This design was run with a modified .lib file in place of the original IHP SG13G2 PDK's. Gate delays, capacitances and power were changed (see the excerpt below), so these are not the results of the original IHP SG13G2. The PDK's .lef, .gds and wire RC files are unchanged.

`config.mk`:
```
export PLATFORM = ihp-sg13g2
export DESIGN_NAME = imem_resp_flat
export DESIGN_NICKNAME = d
export VERILOG_FILES = /design/src/rtl/imem_resp_if.sv /design/src/rtl/imem_resp.sv /design/src/flat_wrapper.sv
export SDC_FILE = /design/constraint.sdc
export NUM_CORES = 2
export LEC_CHECK = 0
export BUFFER_PORTS_ARGS = -buffer_cell sg13g2_buf_4
export CORE_MARGIN = 20
export CORE_UTILIZATION = 50
export DETAILED_ROUTE_END_ITERATION = 10
export HOLD_SLACK_MARGIN = 0.02
export LIB_FILES = /design/modified/sg13g2_stdcell_typ_1p20V_25C.lib
export PLACE_DENSITY = 0.67
export RECOVER_POWER = 100
export SYNTH_ARGS = -nofsm -noshare
export SYNTH_HDL_FRONTEND = slang
export SYNTH_SLANG_ARGS = --single-unit
```
`constraint.sdc`:
```
create_clock -name i_clock -period 1.5 [get_ports i_clock]
set_input_delay 0.15 -clock i_clock [delete_from_list [all_inputs] [get_ports i_clock]]
set_output_delay 0.15 -clock i_clock [all_outputs]
set_load 0.01 [all_outputs]
```
`src/rtl/imem_resp_if.sv`:
```
// Fetch-side bundle for imem_resp: request/response handshakes, flush and program-load port.
// The master is the core (fetch unit / loader); the slave is the instruction memory.
interface imem_resp_if #(
    parameter int n    = 32,
    parameter int alen = 6
);
    logic            req_valid;
    logic [alen-1:0] req_addr;
    logic            req_ready;
    logic            rsp_valid;
    logic [n-1:0]    rsp_instr;
    logic            rsp_err;
    logic            rsp_ready;
    logic            flush;
    logic            ld_en;
    logic [alen-1:0] ld_addr;
    logic [n-1:0]    ld_data;

    modport master (
        output req_valid, req_addr, rsp_ready, flush, ld_en, ld_addr, ld_data,
        input  req_ready, rsp_valid, rsp_instr, rsp_err
    );

    modport slave (
        input  req_valid, req_addr, rsp_ready, flush, ld_en, ld_addr, ld_data,
        output req_ready, rsp_valid, rsp_instr, rsp_err
    );
endinterface

```
`src/rtl/imem_resp.sv`:
```
// Instruction-memory responder: one-cycle synchronous read, read register plus one skid
// entry so two responses can be outstanding while sustaining one fetch per cycle.
module imem_resp #(
    parameter int n     = 32,
    parameter int alen  = 6,
    parameter int DEPTH = 2 ** alen
) (
    input  logic        i_clock,
    input  logic        i_reset,
    imem_resp_if.slave  bus
);
    localparam int            AW  = (DEPTH > 1) ? $clog2(DEPTH) : 1;
    localparam logic [alen:0] LIM = (alen + 1)'(DEPTH);
    localparam logic [n-1:0]  NOP = n'(32'h0000_0013);

    logic [n-1:0] r_mem [DEPTH];

    logic         r_vld_p1;
    logic [n-1:0] r_dat_p1;
    logic         r_err_p1;
    logic         r_sk_vld;
    logic [n-1:0] r_sk_dat;
    logic         r_sk_err;

    logic          w_req_in;
    logic          w_ld_in;
    logic          w_pop;
    logic          w_accept;
    logic          w_rd_keep;
    logic [AW-1:0] w_req_idx;
    logic [AW-1:0] w_ld_idx;

    assign w_req_in  = {1'b0, bus.req_addr} < LIM;
    assign w_ld_in   = {1'b0, bus.ld_addr} < LIM;
    assign w_req_idx = bus.req_addr[AW-1:0];
    assign w_ld_idx  = bus.ld_addr[AW-1:0];

    // The skid entry is only ever occupied alongside the read register, so occ == 2 iff r_sk_vld.
    assign w_pop         = bus.rsp_valid & bus.rsp_ready;
    assign bus.req_ready = i_reset & ~bus.ld_en & ~(r_sk_vld & ~w_pop);
    assign w_accept      = bus.req_valid & bus.req_ready;
    assign w_rd_keep     = r_vld_p1 & ~(w_pop & ~r_sk_vld);

    assign bus.rsp_valid = r_sk_vld | r_vld_p1;
    assign bus.rsp_instr = r_sk_vld ? r_sk_dat : r_dat_p1;
    assign bus.rsp_err   = r_sk_vld ? r_sk_err : r_err_p1;

    always_ff @(posedge i_clock) begin
        if (bus.ld_en && w_ld_in) begin
            r_mem[w_ld_idx] <= bus.ld_data;
        end
    end

    // Stage p1: read register and skid; an unpopped read-register entry moves to the skid on accept.
    always_ff @(posedge i_clock) begin
        if (!i_reset) begin
            r_vld_p1 <= 1'b0;
            r_dat_p1 <= '0;
            r_err_p1 <= 1'b0;
            r_sk_vld <= 1'b0;
            r_sk_dat <= '0;
            r_sk_err <= 1'b0;
        end else begin
            if (bus.flush) begin
                r_vld_p1 <= w_accept;
                r_sk_vld <= 1'b0;
            end else begin
                r_vld_p1 <= w_accept | w_rd_keep;
                r_sk_vld <= w_accept ? w_rd_keep : (r_sk_vld & ~w_pop);
            end
            if (w_accept && w_rd_keep && !bus.flush) begin
                r_sk_dat <= r_dat_p1;
                r_sk_err <= r_err_p1;
            end
            if (w_accept) begin
                r_err_p1 <= ~w_req_in;
                r_dat_p1 <= w_req_in ? r_mem[w_req_idx] : NOP;
            end
        end
    end
endmodule

```
`src/flat_wrapper.sv`:
```
// flat-port wrapper written by rule: the top's interface ports become plain ports
module imem_resp_flat 
#(
    parameter int n     = 32,
    parameter int alen  = 6,
    parameter int DEPTH = 2 ** alen
)
  (i_clock, i_reset, bus_req_valid, bus_req_addr, bus_rsp_ready, bus_flush, bus_ld_en, bus_ld_addr, bus_ld_data, bus_req_ready, bus_rsp_valid, bus_rsp_instr, bus_rsp_err);
  imem_resp_if #(.n(n), .alen(alen)) bus_i ();
  input  logic i_clock;
  input  logic i_reset;
  input wire logic [$bits(bus_i.req_valid)-1:0] bus_req_valid;
  input wire logic [$bits(bus_i.req_addr)-1:0] bus_req_addr;
  input wire logic [$bits(bus_i.rsp_ready)-1:0] bus_rsp_ready;
  input wire logic [$bits(bus_i.flush)-1:0] bus_flush;
  input wire logic [$bits(bus_i.ld_en)-1:0] bus_ld_en;
  input wire logic [$bits(bus_i.ld_addr)-1:0] bus_ld_addr;
  input wire logic [$bits(bus_i.ld_data)-1:0] bus_ld_data;
  output wire logic [$bits(bus_i.req_ready)-1:0] bus_req_ready;
  output wire logic [$bits(bus_i.rsp_valid)-1:0] bus_rsp_valid;
  output wire logic [$bits(bus_i.rsp_instr)-1:0] bus_rsp_instr;
  output wire logic [$bits(bus_i.rsp_err)-1:0] bus_rsp_err;
  assign bus_i.req_valid = bus_req_valid;
  assign bus_i.req_addr = bus_req_addr;
  assign bus_i.rsp_ready = bus_rsp_ready;
  assign bus_i.flush = bus_flush;
  assign bus_i.ld_en = bus_ld_en;
  assign bus_i.ld_addr = bus_ld_addr;
  assign bus_i.ld_data = bus_ld_data;
  assign bus_req_ready = bus_i.req_ready;
  assign bus_rsp_valid = bus_i.rsp_valid;
  assign bus_rsp_instr = bus_i.rsp_instr;
  assign bus_rsp_err = bus_i.rsp_err;
  imem_resp #(.n(n), .alen(alen), .DEPTH(DEPTH)) u_core (.i_clock(i_clock), .i_reset(i_reset), .bus(bus_i));
endmodule
```
`ihp-sg13g2_excerpts/config.mk`:
```
# Excerpt of ihp-sg13g2/config.mk
# The design's config.mk overrides what is set with ?=.
export DONT_USE_CELLS += \
sg13g2_lgcp_1 \
sg13g2_sighold \
sg13g2_slgcp_1 \
sg13g2_dfrbp_2
export CORE_MARGIN ?= 17.5
export PLACE_DENSITY ?= 0.65
export MIN_ROUTING_LAYER    ?= Metal2
export MAX_ROUTING_LAYER    ?= Metal5
```
`ihp-sg13g2_excerpts/tech.lef`:
```
# Excerpt of ihp-sg13g2/lef/sg13g2_tech.lef
LAYER Metal2
  TYPE ROUTING ;
  DIRECTION VERTICAL ;
  PITCH 0.48 ;
  WIDTH 0.20 ;
END Metal2
LAYER Metal3
  TYPE ROUTING ;
  DIRECTION HORIZONTAL ;
  PITCH 0.42 ;
  WIDTH 0.20 ;
END Metal3
LAYER Metal4
  TYPE ROUTING ;
  DIRECTION VERTICAL ;
  PITCH 0.48 ;
  WIDTH 0.20 ;
END Metal4
LAYER Metal5
  TYPE ROUTING ;
  DIRECTION HORIZONTAL ;
  PITCH 0.42 ;
  WIDTH 0.20 ;
END Metal5
# Excerpt of ihp-sg13g2/lef/sg13g2_stdcell.lef
SITE CoreSite
  CLASS CORE ;
  SIZE 0.48 BY 3.78 ;
END CoreSite
```
`ihp-sg13g2_excerpts/setRC.tcl`:
```
# Excerpt of ihp-sg13g2/setRC.tcl
# kohm/um and pF/um, for estimates until the routed wires are extracted.
set_layer_rc -layer Metal2 -resistance 2.53519E-03 -capacitance 1.69121E-04
set_layer_rc -layer Metal3 -resistance 1.54329E-03 -capacitance 1.82832E-04
set_layer_rc -layer Metal4 -resistance 6.31424E-04 -capacitance 1.66454E-04
set_layer_rc -layer Metal5 -resistance 6.84051E-04 -capacitance 8.57431E-05
set_wire_rc -signal -resistance 2.07259E-03 -capacitance 1.73072E-04
set_wire_rc -clock -resistance 2.48603E-03 -capacitance 1.44812E-04
```
`ihp-sg13g2_excerpts/modified/cells.lib`:
```
/* modified .lib (not the original values) */
/* Excerpt of the modified library that the flow read. It holds, for a selection of cell families,
   the type with the most total area after synthesis. Some cells of the worst setup path after
   layout are included. Delay tables are given for some arcs of that path, cut to the rows and
   columns near its slews and loads. Of an arc's conditions, only those that set its delay on the
   path are kept. Further tables are examples, with their first few index points only. Other cells,
   attributes and tables are omitted. */
/* /design/modified/sg13g2_stdcell_typ_1p20V_25C.lib (modified) */
library (sg13g2_stdcell_typ_1p20V_25C) {
  delay_model : table_lookup;
  capacitive_load_unit (1,pf);
  leakage_power_unit : "1pW";
  time_unit : "1ns";
  voltage_unit : "1V";
  input_threshold_pct_fall : 50;
  input_threshold_pct_rise : 50;
  nom_voltage : 1.2;
  output_threshold_pct_fall : 50;
  output_threshold_pct_rise : 50;
  slew_lower_threshold_pct_fall : 20;
  slew_lower_threshold_pct_rise : 20;
  slew_upper_threshold_pct_fall : 80;
  slew_upper_threshold_pct_rise : 80;
  power_lut_template (POWER_7x7ds1) {
    variable_1 : input_transition_time;
    variable_2 : total_output_net_capacitance;
  }
  lu_table_template (TIMING_DELAY_7x7ds1) {
    variable_1 : input_net_transition;
    variable_2 : total_output_net_capacitance;
  }
  power_lut_template (passive_POWER_7x1ds1) {
    variable_1 : input_transition_time;
  }
  cell (sg13g2_a22oi_1) {
    area : 10.8486;
    cell_leakage_power : 138.865;
    pin (Y) {
      direction : "output";
      function : "!((A1*A2)+(B1*B2))";
      max_capacitance : 0.3;
      timing () {
        related_pin : "A1";
        timing_sense : negative_unate;
        timing_type : combinational;
        cell_rise (TIMING_DELAY_7x7ds1) {
          index_1 ("0.0186, 0.0966, 0.174");
          index_2 ("0.001, 0.0234");
          values ( \
            "0.0513715, 0.176272", \
            "0.0779266, 0.207913", \
            "0.093718, 0.23425" \
          );
        }
      }
    }
    pin (A1) {
      direction : "input";
      capacitance : 0.00347604;
    }
    pin (A2) {
      direction : "input";
      capacitance : 0.00346717;
    }
    pin (B1) {
      direction : "input";
      capacitance : 0.00340241;
    }
    pin (B2) {
      direction : "input";
      capacitance : 0.00337724;
    }
  }
  cell (sg13g2_and2_1) {
    area : 9.072;
    cell_leakage_power : 138.986;
    pin (X) {
      direction : "output";
      function : "(A*B)";
      max_capacitance : 0.3;
      timing () {
        related_pin : "A";
        timing_sense : positive_unate;
        timing_type : combinational;
        cell_rise (TIMING_DELAY_7x7ds1) {
          index_1 ("0.0186, 0.0966, 0.174");
          index_2 ("0.001, 0.0234, 0.039");
          values ( \
            "0.0987833, 0.201272, 0.26639", \
            "0.146746, 0.250685, 0.315689", \
            "0.17822, 0.283391, 0.348732" \
          );
        }
      }
    }
    pin (A) {
      direction : "input";
      capacitance : 0.00279682;
    }
    pin (B) {
      direction : "input";
      capacitance : 0.00278973;
    }
  }
  cell (sg13g2_buf_4) {
    area : 14.5152;
    pin (X) {
      direction : "output";
      function : "A";
      max_capacitance : 1.2;
      timing () {
        related_pin : "A";
        timing_sense : positive_unate;
        timing_type : combinational;
        cell_rise (TIMING_DELAY_7x7ds1) {
          index_1 ("0.174, 0.3294");
          index_2 ("0.0936, 0.156");
          values ( \
            "0.263387, 0.3153", \
            "0.32207, 0.372669" \
          );
        }
      }
    }
    pin (A) {
      direction : "input";
      capacitance : 0.00410939;
    }
  }
  cell (sg13g2_buf_8) {
    area : 23.5872;
    cell_leakage_power : 990.547;
    pin (X) {
      direction : "output";
      function : "A";
      max_capacitance : 2.4;
      internal_power () {
        related_pin : "A";
        rise_power (POWER_7x7ds1) {
          index_1 ("0.0186, 0.0966, 0.174");
          index_2 ("0.001, 0.1872, 0.312");
          values ( \
            "0.0409657, 0.0456509, 0.0458878", \
            "0.0401587, 0.0434007, 0.0445217", \
            "0.040663, 0.0427221, 0.0429781" \
          );
        }
      }
    }
    pin (A) {
      direction : "input";
      capacitance : 0.00950802;
    }
  }
  cell (sg13g2_dfrbpq_1) {
    area : 48.9888;
    cell_leakage_power : 862.772;
    pin (Q) {
      direction : "output";
      function : "IQ";
      max_capacitance : 0.3;
      timing () {
        related_pin : "CLK";
        timing_sense : non_unate;
        timing_type : rising_edge;
        cell_rise (TIMING_DELAY_7x7ds1) {
          index_1 ("0.0186, 0.0966");
          index_2 ("0.001, 0.0234");
          values ( \
            "0.135991, 0.192754", \
            "0.168678, 0.225941" \
          );
        }
      }
    }
    pin (CLK) {
      direction : "input";
      capacitance : 0.0034344;
      internal_power () {
        rise_power (passive_POWER_7x1ds1) {
          index_1 ("0.0186, 0.0966, 0.174");
          values ( \
            "0.0109363, 0.0105539, 0.01058" \
          );
        }
      }
    }
    pin (D) {
      direction : "input";
      capacitance : 0.00176033;
    }
    pin (RESET_B) {
      direction : "input";
      capacitance : 0.00630746;
    }
    ff (IQ,IQN) {
      clear : "RESET_B'";
      clocked_on : "CLK";
      next_state : "D";
    }
  }
  cell (sg13g2_inv_1) {
    area : 5.4432;
    cell_leakage_power : 111.516;
    pin (Y) {
      direction : "output";
      function : "!(A)";
      max_capacitance : 0.3;
      timing () {
        related_pin : "A";
        timing_sense : negative_unate;
        timing_type : combinational;
        cell_fall (TIMING_DELAY_7x7ds1) {
          index_1 ("0.0186, 0.0966, 0.174, 0.3294");
          index_2 ("0.0648, 0.108");
          values ( \
            "0.137362, 0.217424", \
            "0.179474, 0.259565", \
            "0.218281, 0.300698", \
            "0.28329, 0.376086" \
          );
        }
      }
    }
    pin (A) {
      direction : "input";
      capacitance : 0.00301082;
    }
  }
  cell (sg13g2_mux2_1) {
    area : 18.144;
    cell_leakage_power : 266.046;
    pin (X) {
      direction : "output";
      function : "(!S*A0)+(S*A1)";
      max_capacitance : 0.3;
      timing () {
        related_pin : "S";
        timing_sense : negative_unate;
        timing_type : combinational;
        when : "(A0 * !A1)";
        cell_fall (TIMING_DELAY_7x7ds1) {
          index_1 ("0.0186, 0.0966, 0.174");
          index_2 ("0.001, 0.0234, 0.039");
          values ( \
            "0.139993, 0.206731, 0.243219", \
            "0.173712, 0.240377, 0.276988", \
            "0.195199, 0.261745, 0.298507" \
          );
        }
      }
      internal_power () {
        related_pin : "S";
        rise_power (POWER_7x7ds1) {
          index_1 ("0.0186, 0.0966, 0.174");
          index_2 ("0.001, 0.0234");
          values ( \
            "0.0147951, 0.0154155", \
            "0.0146463, 0.0152352", \
            "0.0145954, 0.0150689" \
          );
        }
      }
    }
    pin (A0) {
      direction : "input";
      capacitance : 0.00364252;
    }
    pin (A1) {
      direction : "input";
      capacitance : 0.00377884;
    }
    pin (S) {
      direction : "input";
      capacitance : 0.00661591;
    }
  }
  cell (sg13g2_nand2b_1) {
    area : 9.072;
    cell_leakage_power : 128.618;
    pin (Y) {
      direction : "output";
      function : "!(!A_N*B)";
      max_capacitance : 0.3;
    }
    pin (A_N) {
      direction : "input";
      capacitance : 0.0027803;
    }
    pin (B) {
      direction : "input";
      capacitance : 0.00375146;
    }
  }
  cell (sg13g2_nand3_1) {
    area : 9.072;
    pin (Y) {
      direction : "output";
      function : "!(A*B*C)";
      max_capacitance : 0.3;
      timing () {
        related_pin : "C";
        timing_sense : negative_unate;
        timing_type : combinational;
        cell_fall (TIMING_DELAY_7x7ds1) {
          index_1 ("0.0966, 0.174");
          index_2 ("0.001, 0.0234, 0.039");
          values ( \
            "0.0671432, 0.181248, 0.256925", \
            "0.0809101, 0.202648, 0.279322" \
          );
        }
      }
    }
    pin (A) {
      direction : "input";
      capacitance : 0.00357091;
    }
    pin (B) {
      direction : "input";
      capacitance : 0.00373177;
    }
    pin (C) {
      direction : "input";
      capacitance : 0.00369417;
    }
  }
  cell (sg13g2_nor2_1) {
    area : 7.2576;
    cell_leakage_power : 116.093;
    pin (Y) {
      direction : "output";
      function : "!(A+B)";
      max_capacitance : 0.3;
      timing () {
        related_pin : "A";
        timing_sense : negative_unate;
        timing_type : combinational;
        cell_rise (TIMING_DELAY_7x7ds1) {
          index_1 ("0.0186, 0.0966, 0.174, 0.3294, 0.6408, 1.263");
          index_2 ("0.001, 0.0234, 0.039, 0.0648");
          values ( \
            "0.0532738, 0.219605, 0.333624, 0.521816", \
            "0.0833255, 0.259131, 0.373534, 0.562488", \
            "0.0996544, 0.293619, 0.409481, 0.598559", \
            "0.11964, 0.354284, 0.478296, 0.671666", \
            "0.14373, 0.450511, 0.595112, 0.807674", \
            "0.175873, 0.587574, 0.771285, 1.02374" \
          );
        }
      }
    }
    pin (A) {
      direction : "input";
      capacitance : 0.0040441;
    }
    pin (B) {
      direction : "input";
      capacitance : 0.00388235;
    }
  }
  cell (sg13g2_o21ai_1) {
    area : 9.072;
    cell_leakage_power : 279.874;
    pin (Y) {
      direction : "output";
      function : "!((A1+A2)*B1)";
      max_capacitance : 0.3;
      timing () {
        related_pin : "A1";
        timing_sense : negative_unate;
        timing_type : combinational;
        cell_rise (TIMING_DELAY_7x7ds1) {
          index_1 ("0.0186, 0.0966");
          index_2 ("0.001, 0.0234, 0.039");
          values ( \
            "0.0922413, 0.308605, 0.456758", \
            "0.131581, 0.353324, 0.501867" \
          );
        }
      }
    }
    pin (A1) {
      direction : "input";
      capacitance : 0.00343898;
    }
    pin (A2) {
      direction : "input";
      capacitance : 0.00340741;
    }
    pin (B1) {
      direction : "input";
      capacitance : 0.00327382;
    }
  }
  cell (sg13g2_or2_1) {
    area : 9.072;
    cell_leakage_power : 173.491;
    pin (X) {
      direction : "output";
      function : "(A+B)";
      max_capacitance : 0.3;
      timing () {
        related_pin : "A";
        timing_sense : positive_unate;
        timing_type : combinational;
        cell_rise (TIMING_DELAY_7x7ds1) {
          index_1 ("0.0186, 0.0966, 0.174");
          index_2 ("0.001, 0.0234");
          values ( \
            "0.0529847, 0.115001", \
            "0.0879186, 0.150426", \
            "0.110447, 0.173772" \
          );
        }
      }
    }
    pin (A) {
      direction : "input";
      capacitance : 0.00311063;
    }
    pin (B) {
      direction : "input";
      capacitance : 0.00289437;
    }
  }
  cell (sg13g2_tiehi) {
    area : 7.2576;
    cell_leakage_power : 74.9053;
    pin (L_HI) {
      direction : "output";
      function : "1";
    }
  }
}
```
# results with the modified .lib
Yosys cells after proc, flatten, opt, wreduce, memory -nomap -nowiden
Memories as Yosys holds them, arrays and structs flattened. A register that Yosys moved wholly into a read port is not among the register bits.
Cells that the tools add are included.
Storage, ports and cells
  register bits: 34
  bits in writable memories: 2048
  output and inout port bits: 35
  word-level logic and storage cells: 29
  memories: 1
Cells by class
  muxes and demuxes: 5
  bitwise logic cells: 15
  reductions and logical operators: 5
Memory list
  u_core.r_mem: words 64, bits a word 32, rd ports 1, clocked after Yosys merged registers in 1, write ports 1, line imem_resp.sv:16  | logic [n-1:0] r_mem [DEPTH];
Operators by type and width (count)
  32-bit 2-to-1 mux: 1
  1-bit AND: 7
  1-bit inverter: 6
  1-bit 2-to-1 mux: 4
  1-bit logical AND: 2
  1-bit zero test: 2
  1-bit OR: 2
  2-bit OR reduction: 1

Logic depth before layout (Yosys ltp)
  word-level depth: 9
  gate-level depth with buffers: 11
  mapped depth without buffers: 6

Worst setup path after synthesis
No wires, ideal clock.
  path kind: input-to-reg
  from: input port bus_rsp_ready
  to: register u_core.r_sk_dat[10]
  setup time: 106 ps
  arrival time: 1345 ps
  required time: 1394 ps
  setup slack: 49 ps
  stages: 10
  path buffers: 4
  cell sequence: buf_8 > nand2b_2 > and4_1 > buf_8 > nand2_2 > or3_1 > buf_8 > buf_16 > mux2_1 > and2_1
Between the ends
  cells in the longest elaborated chain, start to end: 8
Ends and longest elaborated chain
  start: declaration: line flat_wrapper.sv:14  | input wire logic [$bits(bus_i.rsp_ready)-1:0] bus_rsp_ready;
  1-bit AND (*): line imem_resp.sv:39  | assign w_pop = bus.rsp_valid & bus.rsp_ready;
  1-bit inverter: line imem_resp.sv:40  | assign bus.req_ready = i_reset & ~bus.ld_en & ~(r_sk_vld & ~w_pop);
  1-bit AND: line imem_resp.sv:40
  1-bit inverter: line imem_resp.sv:40
  1-bit AND: line imem_resp.sv:40
  1-bit AND: line imem_resp.sv:41  | assign w_accept = bus.req_valid & bus.req_ready;
  1-bit logical AND (*) (2 in series): line imem_resp.sv:71  | if (w_accept && w_rd_keep && !bus.flush) begin
  end signal: assignment: line imem_resp.sv:72  | r_sk_dat <= r_dat_p1;
  end: declaration: line imem_resp.sv:22  | logic [n-1:0] r_sk_dat;
Mark *: on every way between the ends. The rest lies on a longest branch, timed or not.
A chain may end at the register's enable or synchronous reset.

Worst setup path in the final report
  from: input port bus_ld_en
  to: memory u_core.r_mem[62][2]
Between the ends
  cells in the longest elaborated chain, start to end: 2
Ends and longest elaborated chain
  start: declaration: line flat_wrapper.sv:16  | input wire logic [$bits(bus_i.ld_en)-1:0] bus_ld_en;
  1-bit 2-to-1 mux: line imem_resp.sv:49  | if (bus.ld_en && w_ld_in) begin
  1-bit 2-to-1 mux (implied by the code): line imem_resp.sv:50  | r_mem[w_ld_idx] <= bus.ld_data;
  end: declaration: line imem_resp.sv:16
No other way between the ends.

Cells and area after synthesis, for the excerpt's cell types
Instances and area
  dfrbpq_1: count 2114, area of all instances 103562.3 um2
  mux2_1: count 2270, area of all instances 41186.9 um2
  buf_8: count 272, area of all instances 6415.7 um2
  buf_4: count 172, area of all instances 2496.6 um2
  a22oi_1: count 149, area of all instances 1616.4 um2
  o21ai_1: count 146, area of all instances 1324.5 um2
  nand2b_1: count 112, area of all instances 1016.1 um2
  nor2_1: count 121, area of all instances 878.2 um2
  and2_1: count 67, area of all instances 607.8 um2
  nand3_1: count 66, area of all instances 598.8 um2
  inv_1: count 19, area of all instances 103.4 um2
  or2_1: count 11, area of all instances 99.8 um2
  tiehi: count 1, area of all instances 7.3 um2
  other types (24): count 1119, area of all instances 22779.8 um2
  all cells: count 6639, area of all instances 182693.6 um2

Slew, load and delay along the final worst setup path
With extracted wires. A load is pins plus wire; the timer also models wire resistance, so a delay can differ from the table's value at that load.
Start of the path
  path kind: input-to-reg
  input arrival: 0.1500 ns
Arcs
  buf_1: timing arc A->X, edge in and out rise->rise, input wire delay 0.0001 ns, slew at the input 0.0002 ns, load 0.0241 pF, cell delay 0.1297 ns, output arrival 0.2798 ns
  inv_1: timing arc A->Y, edge in and out rise->fall, input wire delay 0.0008 ns, slew at the input 0.1241 ns, load 0.0677 pF, cell delay 0.1964 ns, output arrival 0.4770 ns
  buf_4: timing arc A->X, edge in and out fall->fall, input wire delay 0.0007 ns, slew at the input 0.1820 ns, load 0.0091 pF, cell delay 0.1573 ns, output arrival 0.6350 ns
  nor2_1: timing arc A->Y, edge in and out fall->rise, input wire delay 0.0002 ns, slew at the input 0.0344 ns, load 0.0046 pF, cell delay 0.0862 ns, output arrival 0.7214 ns
  buf_1: timing arc A->X, edge in and out rise->rise, input wire delay 0.0000 ns, slew at the input 0.0753 ns, load 0.0309 pF, cell delay 0.1912 ns, output arrival 0.9126 ns
  nand3_1: timing arc C->Y, edge in and out rise->fall, input wire delay 0.0008 ns, slew at the input 0.1570 ns, load 0.0030 pF, cell delay 0.0883 ns, output arrival 1.0017 ns
  buf_1: timing arc A->X, edge in and out fall->fall, input wire delay 0.0000 ns, slew at the input 0.0479 ns, load 0.0909 pF, cell delay 0.3202 ns, output arrival 1.3220 ns
  nor2_1: timing arc A->Y, edge in and out fall->rise, input wire delay 0.0028 ns, slew at the input 0.3376 ns, load 0.0255 pF, cell delay 0.3731 ns, output arrival 1.6979 ns
  buf_4: timing arc A->X, edge in and out rise->rise, input wire delay 0.0004 ns, slew at the input 0.3162 ns, load 0.1325 pF, cell delay 0.3418 ns, output arrival 2.0401 ns
  buf_8: timing arc A->X, edge in and out rise->rise, input wire delay 0.0141 ns, slew at the input 0.1753 ns, load 0.0555 pF, cell delay 0.1669 ns, output arrival 2.2211 ns
  mux2_1: timing arc S->X, edge in and out rise->fall, input wire delay 0.0011 ns, slew at the input 0.0540 ns, load 0.0040 pF, cell delay 0.1643 ns, output arrival 2.3865 ns
At the end point
  arrival time: 2.3866 ns
  required time: 1.9671 ns
  setup slack: -0.4195 ns

# results with the modified .lib
==> run metrics <==
top-area cell type share of the netlist area 56.7%; worst setup margin -419 ps; final setup TNS -201250 ps; Buffers on Ports 83; clk slew on worst S/H paths 30 ps; type of the worst min-delay path in -> reg; Slew HR 61.4%; Metal2 WL 222000 um; status complete, but fails checks; Seq/Total Area, Yosys 56.7%; CTS sink count 2114; Initial Util 50.3%; Worst setup EP type register; CTS max path bufs 4; largest net degree at the start of global routing 17; Die X 644 um; drt first pass iters 5; Routed WL 442000 um; Final Non-Filler Cells 10100; clk root buf buf_16; Simple-Gate Fraction of Synth Area 2.93%; WL/cell 43.8 um; Avg Vias per Cell 6.26; crit path DAT 2390 ps; Tightest Pin Transition 968 ps; P&R area growth vs syn 24.2%; maximum VDD drop 0.0160 V; top layer in use Metal5; H-tree depth 6; DRC errors left 0; initial antenna violation count 15; ANT nets after route 0; final setup skew 26.0 ps; Clk pwr share 36.5%; CTS buffer count 346; cell taking the most area after synthesis dfrbpq_1; Metal3 routed WL 207000 um; critical path type in -> reg; Internal Pwr Total 136000 uW; share of layout cells above drive strength 1 13.8%; CTS tree done; Critical Path Fanout Max 8; RSZ-0062 raised after global routing yes; final period utilization 128%; PD cells 729 nW/um^2; DR vias 63200; post-synthesis mux area share 31.5%; XOR/XNOR Fraction of Synth Area 0%; Cells after DPL 9656; Worst EP required 1970 ps; mapped cell area 183000 um^2; Die Area 415000 um^2; first-pass GRT wire length 616000 um; final hold viol count 0; drt first-iter violations 3889; vias in the first global route 67400; NetSw 29100 uW; maxcap violations 0; fin crit period 1920 ps; DR WL Metal4 12700 um; Final setup viols 1558; register share of total power 53.3%; Synth Instances 6639; GR Overflow Total 0; Die Y 644 um; Placeable Area 363000 um^2; Lkg Pwr 13.9 uW; sw frac 17.6%; pins over their fanout limit 2; warning count from the yosys run 1; Slew Viols, Final 0; overall routing resource usage 13.4%; Yosys reg bits 2114; cell mode on critical path buf_1; syn_area_per_cell 27.5 um^2; post-synthesis compound-gate area fraction 2.30%; crit path cell chain buf_1, inv_1, buf_4, nor2_1, buf_1, nand3_1, buf_1, nor2_1, buf_4, buf_8, mux2_1; Most used DFF post-synth dfrbpq_1; worst skew pair latency 600 ps; Comb pwr share 10.2%; slowest CP cell nor2_1; post-synth cell types 37; Max Fclk 0.521 GHz; Final #Nets 10100; max incr delay on CP 370 ps; CP Launch Type primary input; largest family of logic cells by synthesized area multiplexers; Area contributors post-synth dfrbpq_1 (57%), mux2_1 (23%), mux4_1 (8.9%); Final Wtd Congestion 0.480; # IOs 85; n_taps 0; Final HPWL DP 338000 um; violated checks max-fanout violations, negative setup slack; # rows 159
-- critical path: cells and delay by family --
family	cells	cell delay, ps
mux	1	160
simple gates	3	550
buf+inv	7	1510
-- synthesized netlist by cell type, types with 67 or more instances --
| library cell | number |
|---|---|
| a21oi_1 | 72 |
| dfrbpq_1 | 2114 |
| buf_8 | 272 |
| nand2_1 | 83 |
| and2_1 | 67 |
| mux2_1 | 2270 |
| nor2_1 | 121 |
| mux4_1 | 429 |
| buf_4 | 172 |
| a22oi_1 | 149 |
| o21ai_1 | 146 |
| nand2b_1 | 112 |
| buf_1 | 273 |
-- layout by cell type (no fill, tap or decap), drive strengths merged, types with 5 or more instances in the layout --
| master | synthesis | layout |
|---|---|---|
| nand4 | 14 | 14 |
| nor2b | 33 | 33 |
| o21ai | 146 | 146 |
| dfrbpq | 2114 | 2114 |
| tiehi | 1 | 2114 |
| nor2 | 134 | 134 |
| dlygate4sd3 | 0 | 34 |
| a221oi | 38 | 38 |
| or2 | 11 | 11 |
| buf | 788 | 2092 |
| nand2 | 85 | 85 |
| nand2b | 113 | 113 |
| inv | 21 | 22 |
| nand3 | 66 | 66 |
| mux4 | 429 | 429 |
| nor3 | 32 | 32 |
| a21o | 5 | 5 |
| and2 | 67 | 67 |
| a22oi | 149 | 149 |
| nand3b | 6 | 6 |
| nor4 | 24 | 24 |
| a21oi | 72 | 72 |
| mux2 | 2270 | 2270 |
| and4 | 14 | 14 |
-- kinds of logic after synthesis --
kind of cell,count (synthesis)
multiplexers,2699
flip-flops,2114
buffers and inverters,809
AND/OR/NAND/NOR,605
AO/OA/AOI/OAI,410
other,2
-- worst paths after layout --
| check | startpoint | end | slack, ps | cells past startpoint |
|---|---|---|---|---|
| worst max-delay path | bus_ld_en | u_core.r_mem[62][2] | -420 | 11 |
| worst max register to register | u_core.r_sk_vld | u_core.r_dat_p1[21] | -250 | 12 |
| worst min-delay path | bus_req_addr[4] | u_core.r_dat_p1[3] | 190 | 5 |
| worst min register to register | u_core.r_mem[49][22] | u_core.r_mem[49][22] | 290 | 1 |
-- layer usage --
metal,up-vias,GRT usage [%]
Metal2,30500,30.8
Metal1,31300,-
Metal5,-,0.0758
Metal4,45,0.423
Metal3,1349,22.8
-- per-stage QoR --
step / setup WS, ps / utilization [%] / hold WS (ps) / instance area (um^2) / power (uW)
6_report: -419 / 62.5 / 189 / 227000 / 165000
5_1_grt: -334 / 62.5 / 65.5 / 227000 / 169000
4_1_cts: -292 / 63.4 / 45.1 / 230000 / 165000
3_5_place_dp: -823 / 58.3 / 286 / 212000 / 105000
3_3_place_gp: -839 / 58.2 / 285 / 212000 / 105000
2_1_floorplan: 49.2 / - / 212 / 198000 / 101000
-- state kept, by name, summed over array words and instances (netlist names) --
signal	flops
u_core.r_dat_p1	32
u_core.r_mem	2048
u_core.r_sk_dat	32
u_core.r_sk_vld	1
u_core.r_vld_p1	1
-- power groups by stage --
stage	Combinational, uW	Clock (uW)	Sequential (uW)
after floorplan	13200	0	87600
after detailed placement	16500	0	88800
after global placement	16200	0	88500
final	16900	60500	88100
after CTS	16700	60300	88100
after global routing	17800	62400	88600
-- cell type report --
class	instances	area (um^2)
fillers	16300	136000
flip-flops and latches	2114	104000
multi-input cells	3714	67300
repair buffers	1753	23700
clock buffers	373	16900
tie cells	2115	15300
inverters	21	118
clock inverters	1	18.1
diodes	3	16.3
-- what timing repair did --
action,in CTS,in global routing
pin swaps,25,17
endpoints found under the setup margin,89,96
hold buffers,34,0
gates cloned,0,0
endpoints found under the hold margin,987,0
setup buffers,28,19
resized for setup,114,39
(Power assumes the default switching activity.)
